### config.mk
export PLATFORM = asap7
export DESIGN_NAME = cordic_pipe_ctrl
export DESIGN_NICKNAME = d
export VERILOG_FILES = /design/src/rtl/cordic_pkg.sv /design/src/rtl/cordic_res_fifo.sv /design/src/rtl/cordic_pipe_ctrl.sv
export SDC_FILE = /design/constraint.sdc
export NUM_CORES = 1
export LEC_CHECK = 0
export BUFFER_PORTS_ARGS = -buffer_cell BUFx2_ASAP7_75t_R
export CAP_MARGIN = 10
export CORE_UTILIZATION = 59
export CORNER = TC
export CTS_BUF_LIST = BUFx8_ASAP7_75t_R
export DETAILED_ROUTE_END_ITERATION = 7
export PLACE_DENSITY = 0.84
export SLEW_MARGIN = 20
export SYNTH_ARGS = -nofsm -noshare
export SYNTH_HDL_FRONTEND = slang
export SYNTH_SLANG_ARGS = --single-unit
### constraint.sdc
# times in ps, capacitances in fF
create_clock -name clk -period 390 [get_ports clk]
set_input_delay 78 -clock clk [delete_from_list [all_inputs] [get_ports clk]]
set_output_delay 78 -clock clk [all_outputs]
set_load 0.5 [all_outputs]
### src/rtl/cordic_pkg.sv
// Shared widths, bundles and helpers for the CORDIC pipe controller.
// Everything in the controller and its result FIFO is sized from here.
package cordic_pkg;

  localparam int DEF_W     = 16;
  localparam int DEF_IDX_W = 11;
  localparam int DEF_LAT   = 8;
  localparam int DEF_TAG_W = 4;
  localparam int DEF_DEPTH = 4;

  typedef struct packed {
    logic [DEF_W-1:0]     xm;
    logic [DEF_W-1:0]     ym;
    logic [DEF_TAG_W-1:0] tag;
  } res_t;

  typedef struct packed {
    logic [DEF_W-1:0]     xm;
    logic [DEF_W-1:0]     ym;
    logic [DEF_W-1:0]     xr;
    logic [DEF_W-1:0]     yr;
    logic [DEF_IDX_W-1:0] index;
    logic [DEF_TAG_W-1:0] tag;
  } op_t;

  function automatic int cred_w(input int depth);
    return $clog2(depth + 1);
  endfunction

endpackage

### src/rtl/cordic_res_fifo.sv
// First-word fall-through result FIFO with modulo-DEPTH pointers.
// DEPTH need not be a power of two.
module cordic_res_fifo
  import cordic_pkg::*;
#(
  parameter int DEPTH = DEF_DEPTH,
  parameter int CW    = cred_w(DEPTH)
) (
  input  logic          clk,
  input  logic          reset,
  input  logic          clr,
  input  logic          push,
  input  res_t          din,
  input  logic          pop,
  output res_t          dout,
  output logic          full,
  output logic          empty,
  output logic [CW-1:0] count
);

  localparam int PW = $clog2(DEPTH);

  res_t          mem_q [DEPTH];
  logic [PW-1:0] rd_q, rd_d;
  logic [PW-1:0] wr_q, wr_d;
  logic [CW-1:0] cnt_q, cnt_d;
  logic          do_push;
  logic          do_pop;

  function automatic logic [PW-1:0] inc(input logic [PW-1:0] p);
    return (p == PW'(DEPTH - 1)) ? '0 : p + PW'(1);
  endfunction

  assign full    = (cnt_q == CW'(DEPTH));
  assign empty   = (cnt_q == '0);
  assign count   = cnt_q;
  assign dout    = mem_q[rd_q];
  assign do_push = push && !full;
  assign do_pop  = pop && !empty;

  always_comb begin
    rd_d  = rd_q;
    wr_d  = wr_q;
    cnt_d = cnt_q;
    if (do_push) wr_d = inc(wr_q);
    if (do_pop)  rd_d = inc(rd_q);
    unique case ({do_push, do_pop})
      2'b10:   cnt_d = cnt_q + CW'(1);
      2'b01:   cnt_d = cnt_q - CW'(1);
      default: cnt_d = cnt_q;
    endcase
    if (clr) begin
      rd_d  = '0;
      wr_d  = '0;
      cnt_d = '0;
    end
  end

  always_ff @(posedge clk or negedge reset) begin
    if (!reset) begin
      rd_q  <= '0;
      wr_q  <= '0;
      cnt_q <= '0;
    end else begin
      rd_q  <= rd_d;
      wr_q  <= wr_d;
      cnt_q <= cnt_d;
    end
  end

  // Storage needs no reset: the head is only meaningful when !empty.
  always_ff @(posedge clk) begin
    if (do_push) mem_q[wr_q] <= din;
  end

endmodule

### src/rtl/cordic_pipe_ctrl.sv
// Issue, tracking-line and credit control around a fixed-latency CORDIC pipe.
// Credits bound pipe + FIFO occupancy, so the pipe never needs to stall.
module cordic_pipe_ctrl
  import cordic_pkg::*;
#(
  parameter int W     = DEF_W,
  parameter int IDX_W = DEF_IDX_W,
  parameter int LAT   = DEF_LAT,
  parameter int DEPTH = DEF_DEPTH,
  parameter int TAG_W = DEF_TAG_W
) (
  input  logic                         clk,
  input  logic                         reset,
  input  logic                         clr,
  input  logic                         in_valid,
  output logic                         in_ready,
  input  logic [W-1:0]                 in_xm,
  input  logic [W-1:0]                 in_ym,
  input  logic [W-1:0]                 in_xr,
  input  logic [W-1:0]                 in_yr,
  input  logic [IDX_W-1:0]             in_index,
  input  logic [TAG_W-1:0]             in_tag,
  output logic                         pipe_issue,
  output logic [W-1:0]                 pipe_xm,
  output logic [W-1:0]                 pipe_ym,
  output logic [W-1:0]                 pipe_xr,
  output logic [W-1:0]                 pipe_yr,
  output logic [IDX_W-1:0]             pipe_index,
  input  logic [W-1:0]                 pipe_res_xm,
  input  logic [W-1:0]                 pipe_res_ym,
  output logic                         out_valid,
  input  logic                         out_ready,
  output logic [W-1:0]                 out_xm,
  output logic [W-1:0]                 out_ym,
  output logic [TAG_W-1:0]             out_tag,
  output logic [$clog2(DEPTH+1)-1:0]   inflight
);

  localparam int CW = cred_w(DEPTH);

  op_t              op_q, op_d;
  logic             iss_q, iss_d;
  logic [LAT-1:0]   vld_q, vld_d;
  logic [TAG_W-1:0] tag_q [LAT];
  logic [TAG_W-1:0] tag_d [LAT];
  logic [CW-1:0]    cred_q, cred_d;

  logic             accept;
  logic             pop;
  logic             push;
  logic             empty;
  logic             full;
  logic [CW-1:0]    count;
  logic             unused_fifo;
  res_t             wr_res;
  res_t             head;

  assign in_ready = reset && (cred_q != '0) && !clr;
  assign accept   = in_valid && in_ready;
  assign out_valid = !empty;
  assign pop      = out_valid && out_ready && !clr;
  assign push     = vld_q[LAT-1] && !clr;

  assign wr_res.xm  = pipe_res_xm;
  assign wr_res.ym  = pipe_res_ym;
  assign wr_res.tag = tag_q[LAT-1];

  always_comb begin
    op_d  = op_q;
    iss_d = 1'b0;
    if (accept) begin
      op_d.xm    = in_xm;
      op_d.ym    = in_ym;
      op_d.xr    = in_xr;
      op_d.yr    = in_yr;
      op_d.index = in_index;
      op_d.tag   = in_tag;
      iss_d      = 1'b1;
    end
    vld_d[0] = iss_q;
    tag_d[0] = op_q.tag;
    for (int i = 1; i < LAT; i++) begin
      vld_d[i] = vld_q[i-1];
      tag_d[i] = tag_q[i-1];
    end
    // Dropping valid bits is enough to discard stale pipe results.
    if (clr) begin
      vld_d = '0;
      iss_d = 1'b0;
    end
    cred_d = cred_q;
    unique case (1'b1)
      clr:            cred_d = CW'(DEPTH);
      accept && !pop: cred_d = cred_q - CW'(1);
      pop && !accept: cred_d = cred_q + CW'(1);
      default:        cred_d = cred_q;
    endcase
  end

  always_ff @(posedge clk or negedge reset) begin
    if (!reset) begin
      op_q   <= '0;
      iss_q  <= 1'b0;
      vld_q  <= '0;
      cred_q <= CW'(DEPTH);
      for (int i = 0; i < LAT; i++) tag_q[i] <= '0;
    end else begin
      op_q   <= op_d;
      iss_q  <= iss_d;
      vld_q  <= vld_d;
      cred_q <= cred_d;
      for (int i = 0; i < LAT; i++) tag_q[i] <= tag_d[i];
    end
  end

  cordic_res_fifo #(
    .DEPTH (DEPTH),
    .CW    (CW)
  ) u_fifo (
    .clk   (clk),
    .reset (reset),
    .clr   (clr),
    .push  (push),
    .din   (wr_res),
    .pop   (pop),
    .dout  (head),
    .full  (full),
    .empty (empty),
    .count (count)
  );

  assign unused_fifo = ^{full, count};

  assign pipe_issue = iss_q;
  assign pipe_xm    = op_q.xm;
  assign pipe_ym    = op_q.ym;
  assign pipe_xr    = op_q.xr;
  assign pipe_yr    = op_q.yr;
  assign pipe_index = op_q.index;
  assign out_xm     = head.xm;
  assign out_ym     = head.ym;
  assign out_tag    = head.tag;
  assign inflight   = CW'(DEPTH) - cred_q;

endmodule

### asap7_excerpts/config.mk
# From asap7/config.mk (excerpt)
# The design's config.mk overrides what is set with ?=.
export DONT_USE_CELLS          = *x1p*_ASAP7* *xp*_ASAP7*
export DONT_USE_CELLS          += SDF* ICG*
export IO_PLACER_H             ?= M4
export IO_PLACER_V             ?= M5
export MIN_ROUTING_LAYER       ?= M2
export MIN_CLK_ROUTING_LAYER   ?= M4
export MAX_ROUTING_LAYER       ?= M7
### asap7_excerpts/tech.lef
# From asap7/lef/asap7_tech_1x_201209.lef (excerpt)
LAYER M1
  TYPE ROUTING ;
  DIRECTION VERTICAL ;
  PITCH 0.036 ;
  WIDTH 0.018 ;
END M1
LAYER M2
  TYPE ROUTING ;
  DIRECTION HORIZONTAL ;
  WIDTH 0.018 ;
  PITCH 0.045 0.036 ;
END M2
LAYER M3
  TYPE ROUTING ;
  DIRECTION VERTICAL ;
  PITCH 0.036 ;
  WIDTH 0.018 ;
END M3
LAYER M4
  TYPE ROUTING ;
  DIRECTION HORIZONTAL ;
  PITCH 0.048 ;
  WIDTH 0.024 ;
END M4
LAYER M5
  TYPE ROUTING ;
  DIRECTION VERTICAL ;
  PITCH 0.048 ;
  WIDTH 0.024 ;
END M5
LAYER M6
  TYPE ROUTING ;
  DIRECTION HORIZONTAL ;
  PITCH 0.064 ;
  WIDTH 0.032 ;
END M6
LAYER M7
  TYPE ROUTING ;
  DIRECTION VERTICAL ;
  PITCH 0.064 ;
  WIDTH 0.032 ;
  TYPE ROUTING ;
  DIRECTION VERTICAL ;
END M7
# From asap7/lef/asap7sc7p5t_28_R_1x_220121a.lef (excerpt)
SITE asap7sc7p5t
  CLASS CORE ;
  SIZE 0.054 BY 0.270 ;
END asap7sc7p5t
### asap7_excerpts/setRC.tcl
# From asap7/setRC.tcl (excerpt)
# Resistance in kohm and capacitance in fF, per um of wire. Final timing uses extracted values instead.
set_layer_rc -layer M2 -resistance 4.62311E-02 -capacitance 1.84542E-01
set_layer_rc -layer M3 -resistance 3.63251E-02 -capacitance 1.53955E-01
set_layer_rc -layer M4 -resistance 2.03083E-02 -capacitance 1.89434E-01
set_layer_rc -layer M5 -resistance 1.93005E-02 -capacitance 1.71593E-01
set_layer_rc -layer M6 -resistance 1.18619E-02 -capacitance 1.76146E-01
set_layer_rc -layer M7 -resistance 1.25311E-02 -capacitance 1.47030E-01
set_wire_rc -signal -resistance 3.23151E-02 -capacitance 1.73323E-01
set_wire_rc -clock -resistance 5.13971E-02 -capacitance 1.44549E-01
### asap7_excerpts/cells.lib
/* An excerpt, not the whole library; the values are those that the flow read. Cells: for some kinds
   of gate, the type with the most instances after synthesis of the first run. Some cells of the
   worst setup path after synthesis of the first run are included. Some of that path's arcs have
   their delay table, with only the index points near the path's slews and loads. Where several
   tables fit an arc's edges, the slowest sets its delay; tables that set no delay on this path are
   left out. All files have the units and conditions of the first. Other cells, attributes and
   tables are omitted. */
/* asap7/lib/NLDM/asap7sc7p5t_AO_RVT_TT_nldm_211120.lib.gz */
library (asap7sc7p5t_AO_RVT_TT_nldm_211120) {
  delay_model : table_lookup;
  capacitive_load_unit (1,ff);
  leakage_power_unit : "1pW";
  time_unit : "1ps";
  voltage_unit : "1V";
  nom_temperature : 25;
  nom_voltage : 0.7;
  operating_conditions (PVT_0P7V_25C) {
    process : 1;
    temperature : 25;
    voltage : 0.7;
  }
  lu_table_template (delay_template_7x7_x1) {
    variable_1 : input_net_transition;
    variable_2 : total_output_net_capacitance;
  }
  cell (AO21x1_ASAP7_75t_R) {
    area : 0.08748;
    leakage_power () {
      value : 121.333;
    }
    pin (Y) {
      direction : output;
      function : "(A1 * A2) + (B)";
    }
    pin (A1) {
      direction : input;
      capacitance : 0.556025;
    }
    pin (A2) {
      direction : input;
      capacitance : 0.57002;
    }
    pin (B) {
      direction : input;
      capacitance : 0.570737;
    }
  }
  cell (AO32x1_ASAP7_75t_R) {
    area : 0.11664;
    pin (Y) {
      direction : output;
      function : "(A1 * A2 * A3) + (B1 * B2)";
      timing () {
        related_pin : "B1";
        timing_sense : positive_unate;
        timing_type : combinational;
        when : "(A1 * A2 * !A3 * B2)";
        cell_rise (delay_template_7x7_x1) {
          index_1 ("10, 20, 40");
          index_2 ("0.72, 1.44, 2.88");
          values ( \
            "24.3975, 28.3548, 35.023", \
            "27.4928, 31.416, 38.1013", \
            "33.0769, 37.0781, 43.7982" \
          );
        }
      }
    }
    pin (A1) {
      direction : input;
      capacitance : 0.502399;
    }
    pin (A2) {
      direction : input;
      capacitance : 0.416872;
    }
    pin (A3) {
      direction : input;
      capacitance : 0.465327;
    }
    pin (B1) {
      direction : input;
      capacitance : 0.443051;
    }
    pin (B2) {
      direction : input;
      capacitance : 0.401133;
    }
  }
}
/* asap7/lib/NLDM/asap7sc7p5t_INVBUF_RVT_TT_nldm_220122.lib.gz */
library (asap7sc7p5t_INVBUF_RVT_TT_nldm_211120) {
  lu_table_template (delay_template_7x7_x1) {
    variable_1 : input_net_transition;
    variable_2 : total_output_net_capacitance;
  }
  cell (BUFx6f_ASAP7_75t_R) {
    area : 0.1458;
    pin (Y) {
      direction : output;
      function : "A";
      timing () {
        related_pin : "A";
        timing_sense : positive_unate;
        timing_type : combinational;
        cell_rise (delay_template_7x7_x1) {
          index_1 ("10, 20, 40");
          index_2 ("5.76, 11.52");
          values ( \
            "18.8364, 23.095", \
            "22.1322, 26.3731", \
            "27.1907, 31.4782" \
          );
        }
      }
    }
    pin (A) {
      direction : input;
      capacitance : 1.20287;
    }
  }
  cell (INVx1_ASAP7_75t_R) {
    area : 0.04374;
    leakage_power () {
      value : 51.1588;
    }
    pin (Y) {
      direction : output;
      function : "!A";
      timing () {
        related_pin : "A";
        timing_sense : negative_unate;
        timing_type : combinational;
        cell_fall (delay_template_7x7_x1) {
          index_1 ("40, 80");
          index_2 ("0.72, 1.44, 2.88");
          values ( \
            "13.269, 17.8226, 24.5832", \
            "17.3575, 23.7179, 33.1966" \
          );
        }
      }
    }
    pin (A) {
      direction : input;
      capacitance : 0.619928;
    }
  }
}
/* asap7/lib/NLDM/asap7sc7p5t_SEQ_RVT_TT_nldm_220123.lib */
library (asap7sc7p5t_SEQ_RVT_TT_nldm_220123) {
  lu_table_template (delay_template_7x7) {
    variable_1 : input_net_transition;
    variable_2 : total_output_net_capacitance;
  }
  cell (DFFASRHQNx1_ASAP7_75t_R) {
    area : 0.37908;
    pin (QN) {
      direction : output;
      function : "IQN";
      timing () {
        related_pin : "CLK";
        timing_sense : non_unate;
        timing_type : rising_edge;
        cell_rise (delay_template_7x7) {
          index_1 ("5, 10");
          index_2 ("2.88, 5.76");
          values ( \
            "65.0016, 79.1087", \
            "66.7304, 80.8384" \
          );
        }
      }
    }
    pin (CLK) {
      direction : input;
      capacitance : 0.462899;
    }
    pin (D) {
      direction : input;
      capacitance : 0.561679;
    }
    pin (RESETN) {
      direction : input;
      capacitance : 0.73979;
    }
    pin (SETN) {
      direction : input;
      capacitance : 1.07945;
    }
    ff (IQN,IQNN) {
      clear : "!SETN";
      clocked_on : "CLK";
      next_state : "!D";
      preset : "!RESETN";
    }
  }
}
/* asap7/lib/NLDM/asap7sc7p5t_SIMPLE_RVT_TT_nldm_211120.lib.gz */
library (asap7sc7p5t_SIMPLE_RVT_TT_nldm_211120) {
  lu_table_template (delay_template_7x7_x1) {
    variable_1 : input_net_transition;
    variable_2 : total_output_net_capacitance;
  }
  cell (AND4x1_ASAP7_75t_R) {
    area : 0.10206;
    pin (Y) {
      direction : output;
      function : "(A * B * C * D)";
      timing () {
        related_pin : "D";
        timing_sense : positive_unate;
        timing_type : combinational;
        cell_rise (delay_template_7x7_x1) {
          index_1 ("5, 10, 20");
          index_2 ("0.72, 1.44");
          values ( \
            "29.5886, 33.749", \
            "30.4969, 34.6569", \
            "32.0554, 36.2086" \
          );
        }
      }
    }
    pin (A) {
      direction : input;
      capacitance : 0.59462;
    }
    pin (B) {
      direction : input;
      capacitance : 0.552521;
    }
    pin (C) {
      direction : input;
      capacitance : 0.549304;
    }
    pin (D) {
      direction : input;
      capacitance : 0.567779;
    }
  }
  cell (FAx1_ASAP7_75t_R) {
    area : 0.20412;
    pin (CON) {
      direction : output;
      function : "(!A * !B) + (!A * !CI) + (!B * !CI)";
    }
    pin (SN) {
      direction : output;
      function : "(A * B * !CI) + (A * !B * CI) + (!A * B * CI) + (!A * !B * !CI)";
      timing () {
        related_pin : "CON";
        timing_sense : negative_unate;
        timing_type : combinational_rise;
        when : "(!A * !B * CI)";
        cell_rise (delay_template_7x7_x1) {
          index_1 ("40, 80");
          index_2 ("0.72, 1.44");
          values ( \
            "21.7195, 27.3014", \
            "28.6751, 36.5068" \
          );
        }
      }
    }
    pin (A) {
      direction : input;
      capacitance : 1.82696;
    }
    pin (B) {
      direction : input;
      capacitance : 1.99671;
    }
    pin (CI) {
      direction : input;
      capacitance : 1.49446;
    }
  }
  cell (NOR2x1_ASAP7_75t_R) {
    area : 0.08748;
    leakage_power () {
      value : 82.0628;
    }
    pin (Y) {
      direction : output;
      function : "(!A * !B)";
    }
    pin (A) {
      direction : input;
      capacitance : 1.00136;
    }
    pin (B) {
      direction : input;
      capacitance : 1.01718;
    }
  }
  cell (OR4x1_ASAP7_75t_R) {
    area : 0.10206;
    pin (Y) {
      direction : output;
      function : "(A) + (B) + (C) + (D)";
      timing () {
        related_pin : "D";
        timing_sense : positive_unate;
        timing_type : combinational;
        cell_rise (delay_template_7x7_x1) {
          index_1 ("10, 20");
          index_2 ("0.72, 1.44");
          values ( \
            "16.5673, 19.7253", \
            "19.8108, 22.9483" \
          );
        }
      }
    }
    pin (A) {
      direction : input;
      capacitance : 0.596175;
    }
    pin (B) {
      direction : input;
      capacitance : 0.551855;
    }
    pin (C) {
      direction : input;
      capacitance : 0.547777;
    }
    pin (D) {
      direction : input;
      capacitance : 0.567232;
    }
  }
}
Use of the excerpt's cells after synthesis of the first run
- instances and area (cell ; number ; total area (um^2)):
    AO21x1 ; 276 ; 24.144
    INVx1 ; 201 ; 8.792
    NOR2x1 ; 176 ; 15.396
    DFFASRHQNx1 ; 130 ; 49.280
    BUFx6f ; 7 ; 1.021
    AND4x1 ; 2 ; 0.204
    FAx1 ; 1 ; 0.204
    AO32x1 ; 1 ; 0.117
    OR4x1 ; 1 ; 0.102
    types not in the excerpt (22) ; 522 ; 78.368
    total ; 1317 ; 177.628

Slew, load and delay along the worst setup path after synthesis of the first run
OpenSTA, ideal clock, no wires.
- path type: reg-to-reg
- launch clock arrival: 0.0 ps
- arc by arc (cell ; arc ; edge in and out ; slew at the input (ps) ; load capacitance (fF) ; arc delay (ps)):
    DFFASRHQNx1 ; CLK to QN ; rise to rise ; 0.0 ; 4.98 ; 73.6
    AND3x1 ; B to Y ; rise to rise ; 56.8 ; 1.10 ; 34.7
    OR4x1 ; D to Y ; rise to rise ; 17.0 ; 1.20 ; 20.9
    BUFx6f ; A to Y ; rise to rise ; 14.3 ; 7.21 ; 21.3
    AND4x1 ; D to Y ; rise to rise ; 14.9 ; 0.63 ; 30.7
    BUFx3 ; A to Y ; rise to rise ; 14.2 ; 3.52 ; 21.8
    FAx1 ; CI to CON ; rise to fall ; 14.7 ; 1.98 ; 24.7
    FAx1 ; CON to SN ; fall to rise ; 45.6 ; 1.12 ; 25.9
    INVx1 ; A to Y ; rise to fall ; 51.2 ; 0.59 ; 13.5
    OR3x1 ; A to Y ; fall to fall ; 15.1 ; 1.25 ; 30.9
    OAI21x1 ; B to Y ; fall to rise ; 16.0 ; 0.44 ; 8.3
    AO32x1 ; B1 to Y ; rise to rise ; 21.9 ; 0.56 ; 27.1
- arrival: 333.6 ps
- required time: 368.1 ps
- slack: 34.5 ps

==> results of run 1 <==
-- timing repair --
action / CTS / global route
pin swaps: 0 / 0
setup endpoints to repair: 36 / 36
resized for setup: 0 / 4
setup buffers: 1 / 0
hold buffers: 0 / 0
-- layout make-up --
type                            count  area [sq um]  area share, %
Inverter                          202          8.88           4.45
Timing Repair Buffer              254          19.8           9.93
Tie cell                          130          5.69           2.85
Clock buffer                       38          6.65           3.33
Sequential cell                   274          91.3           45.7
Clock inverter                     19         0.933          0.468
Multi-Input combinational cell    687          62.7           31.4
Tap cell                          126          3.67           1.84
-- kinds of logic after synthesis --
logic type / after synthesis / synth area share, %
buf+inv: 355 / 13.3
compound gates: 344 / 17.9
simple gates: 336 / 16.7
flops: 274 / 51.4
xor+xnor: 6 / 0.542
fa+ha+maj: 1 / 0.115
other cells: 1 / 0.0246
-- metrics by stage --
stage                     util (%)  setup slack (ps)  setup TNS (ps)  area, sq um  instances
after floorplan                  -              34.5               0          183       1446
after global placement        65.2              34.1               0          192       1672
after detailed placement      65.2              30.5               0          192       1672
after CTS                     67.9              1.18               0          199       1730
after global routing          67.9             -4.90           -42.8          200       1730
final                         67.9              4.40               0          200       1730
-- worst max-delay path, cell delays in order, from the launching register on --
cell	delay, ps
DFFASRHQNx1	59
BUFx6f	26
BUFx10	33
NAND2x1	12
OA211x2	36
AO21x1	24
BUFx2	20
-- flip-flops by register name, summed over array words and instances (netlist names), 4 cells and up --
register      count
tag_q             4
pipe_yr          16
vld_q             8
pipe_xr          16
tag_d            28
u_fifo.mem_q    144
pipe_index       11
pipe_xm          16
op_q              4
pipe_ym          16
-- routing by layer --
metal  vias to the layer above  track usage (%)  routed length, um  share of wire, %
M1                        4420                -                  -                 -
M2                        5784             21.5               1060                36
M3                         664             18.9               1360                45
M4                         139             5.36                445                15
M5                           0             2.56                122               4.1
M6                           0                0                  0                 0
M7                           -                0                  0                 0
-- layout by cell type (no fill, tap or decap), types with 7 or more instances in the layout --
cell type and n:
AND2x2 80, AND3x1 9, AO21x1 276, BUFx2 231
BUFx3 11, BUFx8 38, DFFASRHQNx1 130, DFFHQNx1 144
INVx1 217, NAND2x1 56, NOR2x1 176, OA211x2 37
OA21x2 19, OR3x1 7, TIEHIx1 130
-- synthesized netlist by cell type, types with 2 or more instances --
cell type and count:
AND2x2 80, AND3x1 9, AND4x1 2, AO21x1 276
AO21x2 5, AOI211x1 2, BUFx12f 13, BUFx2 110
BUFx3 13, BUFx4f 10, BUFx6f 7, DFFASRHQNx1 130
DFFHQNx1 144, INVx1 201, NAND2x1 56, NOR2x1 176
OA211x2 37, OA21x2 19, OAI21x1 2, OR2x2 4
OR3x1 7, XNOR2x2 4, XOR2x2 2
-- how the worst min path moves through the flow --
stage	from	slack (ps)	endpoint
finish	clr	17	vld_q[2]$_DFF_PN0_
global route	pipe_res_xm[10]	14	u_fifo.mem_q[0][30]$_DFFE_PP_
CTS	clr	14	vld_q[1]$_DFF_PN0_
detailed placement	tag_d[11]$_DFF_PN0_	47	tag_d[7]$_DFF_PN0_
global placement	tag_d[3]$_DFF_PN0_	47	tag_q[3]$_DFF_PN0_
floorplan	tag_d[4]$_DFF_PN0_	47	tag_d[0]$_DFF_PN0_
-- power by group --
| group | leakage (nW) | switching, mW | internal, mW |
|---|---|---|---|
| clock | 9.74 | 0.284 | 0.338 |
| combinational | 99.5 | 0.198 | 0.245 |
| sequential | 52.8 | 0.0664 | 1.00 |
==> impl_metrics.tcl, run 1 <==
set metrics [dict create \
    dieWidth_um 19.4 \
    cts_max_level 1 \
    r2r_start "cred_q[2]$_DFFE_PN1P_" \
    clkSlewWorstSetupHoldPaths_ps 16 \
    finalSetupViolCount 0 \
    yosysWarnings 1 \
    vias_per_cell 6.36 \
    core-area_sq_um 294 \
    cap_violations 0 \
    rr_endpoint "cred_q[1]$_DFFE_PN0P_" \
    tightestPinTransition_ps 240 \
    synth_area_leaders "DFFASRHQNx1 (28%), DFFHQNx1 (24%), AO21x1 (14%), NOR2x1 (8.7%), INVx1 (4.9%)" \
    p_per_area_nw_per_um2 10700 \
    grt_use_total_pct 9.76 \
    crit_end "out_ym[7]" \
    cts_tree "done" \
    start_util_pct 60.4 \
    via_count 11000 \
    rsz0062_at_grt "yes" \
    fmax_mhz 2590 \
    area.growth.synth_to_final_pct 12.4 \
    ys_async_sr_fraction_pct 47.4 \
    clock_sinks 274 \
    holdWs_ps 17.2 \
    die-area_sq_um 374 \
    rows 63 \
    synth_top_area_cell "DFFASRHQNx1" \
    wl_per_cell_um 1.73 \
    synth_seq_cells 274 \
    nets 1697 \
    worstPathRequired_ps 312 \
    drive_gt1_share_pct 27.9 \
    skew_ps 6.32 \
    synth_ff_type "DFFHQNx1" \
    die_h_um 19.4 \
    ant_nets 0 \
    slew_viol_final 0 \
    max-vdd-ir-drop_uv 3770 \
    gp_congestion 0.552 \
    crit_start "u_fifo.rd_q[0]$_DFFE_PN0P_" \
    diodes 0 \
    hold_viol_final 0 \
    netlist-cell-type-count 31 \
    first_iter_violations 279 \
    syn_area_sq_um 178 \
    clock_latency_ps 86 \
    drt_pass1_iterations 4 \
    total_power_mw 2.13 \
    max_slew_margin_pct 25.0 \
    fin_crit_ps 386 \
    drc 0 \
    grt_pass1_wl_mm 4.88 \
    seq_area_frac_synth_pct 51.4 \
    hold_path.class "input pin to register" \
    finalCritPeriodShare_pct 98.9 \
    outcome "finished clean" \
    nFillCells 1488 \
    num_io_pins 233 \
    synth_top_area_share_pct 27.7 \
    syn_inst 1317 \
    reg2reg_depth 8 \
    io_buffers 232 \
    power_leakage_nw 162 \
    cts-root-buf "BUFx8" \
    hold_depth 2 \
    cts_buffers 31 \
    startpoint_type "register" \
    grt_pass1_vias 10700 \
    path_max_fanout 32 \
    cp-end-kind "output port" \
    critPathArrivalTime_ps 308 \
    drt_wl_total_mm 2.99 \
    overflow 0 \
    dp_hpwl_mm 2.00 \
    avgSynthCellArea_sq_um 0.135 \
    timing.reg2reg.setup_slack_ps 39 \
    grt_max_degree 81 \
    criticalPathCategory "register to output port" \
    ctsLongestPathBuffers 3 \
]
Power figures use the tool's default switching activity.
==> run 2, diff against run 1 <==
--- a/config.mk
+++ b/config.mk
@@ -11,6 +11,7 @@
 export CORNER = TC
 export CTS_BUF_LIST = BUFx8_ASAP7_75t_R
 export DETAILED_ROUTE_END_ITERATION = 7
+export GPL_TIMING_DRIVEN = 0
 export PLACE_DENSITY = 0.84
 export SLEW_MARGIN = 20
 export SYNTH_ARGS = -nofsm -noshare
==> constraint.sdc (replaced) <==
# times in ps, capacitances in fF
create_clock -name clk -period 400 [get_ports clk]
set_input_delay 80 -clock clk [delete_from_list [all_inputs] [get_ports clk]]
set_output_delay 80 -clock clk [all_outputs]
set_load 0.5 [all_outputs]
==> run 2 against run 1 <==
Net effect: power grew 5.5%; non-clock buffer count grew 134; clock power grew 9.0%; first-iteration DRC count shrank 0.36%; sequential share of layout area shrank 3.1 points; die area is the same; cell area grew 7.2%; highest routed layer unchanged.
==> impl_metrics.tcl, run 2 (synthesized netlist as in run 1, its figures left out) <==
set metrics [dict create \
    max_stage_delay_ps 55 \
    startpoint_type "input pin" \
    num_io_pins 233 \
    drt_pass1_iterations 4 \
    p_per_area_nw_per_um2 10500 \
    worstPathRequired_ps 463 \
    ant_nets 0 \
    r2r_start "cred_q[1]$_DFFE_PN0P_" \
    drc 0 \
    post-route-util_pct 72.8 \
    cp-end-kind "register" \
    grt_util_m4_pct 5.37 \
    top_register "u_fifo.mem_q" \
    first_iter_violations 278 \
    cp_cell_sequence "BUFx2 > BUFx5 > BUFx24 > INVx2 > OR4x1 > BUFx6f > AND4x1 > BUFx3 > FAx1 > INVx1 > OR3x1 > OAI21x1 > AO32x1" \
    critPathArrivalTime_ps 455 \
    start_util_pct 60.4 \
    crit_slowest_cell "FAx1" \
    io_buffers 231 \
    cap_violations 0 \
    busiest_layer "M2" \
    hold_viol_final 0 \
    max-vdd-ir-drop_uv 4400 \
    reg2reg_depth 10 \
    globalRoutem2Util_pct 24.7 \
    clkSlewWorstSetupHoldPaths_ps 15 \
    criticalPathCategory "input pin to register" \
    use_m3_pct 22.3 \
    finalCritPeriodShare_pct 98.1 \
    vias_per_cell 6.38 \
    path_max_fanout 29 \
    cts-root-buf "BUFx8" \
    hold_path.class "input pin to async pin" \
    clock_sinks 274 \
    nFillCells 1521 \
    wl_per_cell_um 1.85 \
    holdWs_ps 15.3 \
    cp.depth 13 \
    drt_wl_total_mm 3.45 \
    largest_reg_flops 144 \
    multiInputGateArea_sq_um 62.7 \
    core-area_sq_um 294 \
    grt_max_degree 58 \
    cts_max_level 1 \
    final_common_cell "BUFx2" \
    diodes 0 \
    finalSetupViolCount 0 \
    ctsLongestPathBuffers 3 \
    crit_buf_inv 7 \
    dp_hpwl_mm 2.51 \
    rr_endpoint "cred_q[1]$_DFFE_PN0P_" \
    area.growth.synth_to_final_pct 20.5 \
    regArea_sq_um 91.3 \
    gp_congestion 0.562 \
    clock_latency_ps 83 \
    post-cts-setup-buffers 0 \
    slew_viol_final 0 \
    tightestPinTransition_ps 78.2 \
    die_h_um 19.4 \
    outcome "finished clean" \
    rows 63 \
    drive_gt1_share_pct 34.0 \
    cts_tree "done" \
    via_count 11900 \
    power_leakage_nw 187 \
    timing.reg2reg.setup_slack_ps 25 \
    fin_crit_ps 393 \
    nets 1831 \
    total_power_mw 2.25 \
    final_cell_mix "BUFx2 (335), AO21x1 (276), INVx1 (208)" \
    cts_buffers 31 \
    rsz0062_at_grt "no" \
    die-area_sq_um 374 \
    grt_pass1_vias 11500 \
    critical_path.top_delay_family "buffers and inverters" \
    skew_ps 4.76 \
    grt_use_total_pct 11.3 \
    grt_pass1_wl_mm 5.51 \
    overflow 0 \
    fmax_mhz 2550 \
    max_slew_margin_pct 75.6 \
    dieWidth_um 19.4 \
]
==> run 2: changes by cell type in the layout (fill, tap and decap cells not counted), sizes merged <==
cell / before / now
BUF: 292 / 435
INV: 221 / 212
==> run 2: worst register-to-register path, stage delays in order (launching register included) <==
cell         delay [ps]
DFFASRHQNx1          82
AND3x1               37
OR4x1                22
BUFx6f               22
AND4x1               34
BUFx3                23
FAx1                 55
INVx1                14
OR3x1                32
OAI21x1               9
AO32x1               28
==> run 2: final cells by class <==
| cell class | instances | share of cell area, % |
|---|---|---|
| inverter | 202 | 4.16 |
| tap | 126 | 1.72 |
| buffer | 153 | 6.96 |
| timing repair buffer | 235 | 8.48 |
| clock inverter | 10 | 0.232 |
| multi-input combinational | 687 | 29.3 |
| sequential | 274 | 42.7 |
| tie | 130 | 2.66 |
| clock buffer | 47 | 3.84 |
==> run 2: per-layer routing <==
layer | wire length (um) | part of all wire (%)
M7 | 0 | 0
M6 | 0 | 0
M5 | 153 | 4.4
M4 | 530 | 15
M3 | 1610 | 47
M2 | 1160 | 34
==> run 2: worst max path at each step <==
stage | from | endpoint
CTS | u_fifo.rd_q[0]$_DFFE_PN0P_ | out_xm[13]
global route | u_fifo.rd_q[0]$_DFFE_PN0P_ | out_ym[13]
finish | reset | cred_q[1]$_DFFE_PN0P_
detailed placement | reset | cred_q[1]$_DFFE_PN0P_
floorplan | cred_q[1]$_DFFE_PN0P_ | cred_q[1]$_DFFE_PN0P_
global placement | reset | cred_q[1]$_DFFE_PN0P_
==> run 2: per-stage QoR <==
| stage | cell area, sq um | setup slack [ps] | TNS [ps] | cells |
|---|---|---|---|---|
| 3_3_place_gp | 204 | -258 | -15159 | 1803 |
| 4_1_cts | 214 | 1.30 | 0 | 1863 |
| 3_5_place_dp | 205 | -57.5 | -92.0 | 1805 |
| 2_1_floorplan | 183 | 44.5 | 0 | 1446 |
| 5_1_grt | 214 | 1.16 | 0 | 1864 |
| 6_report | 214 | 7.49 | 0 | 1864 |
==> run 2: power by group <==
part / total (mW) / internal (mW) / switching, mW / leakage, nW
clock: 0.677 / 0.399 / 0.277 / 11.6
sequential: 1.04 / 0.977 / 0.0656 / 52.8
combinational: 0.532 / 0.315 / 0.217 / 123
==> run 2: what timing repair did <==
action,in CTS,in global routing
gates cloned,0,1
setup endpoints to repair,25,32
pin swaps,0,0
endpoints found under the hold margin,17,0
hold buffers,1,0
resized for setup,5,4
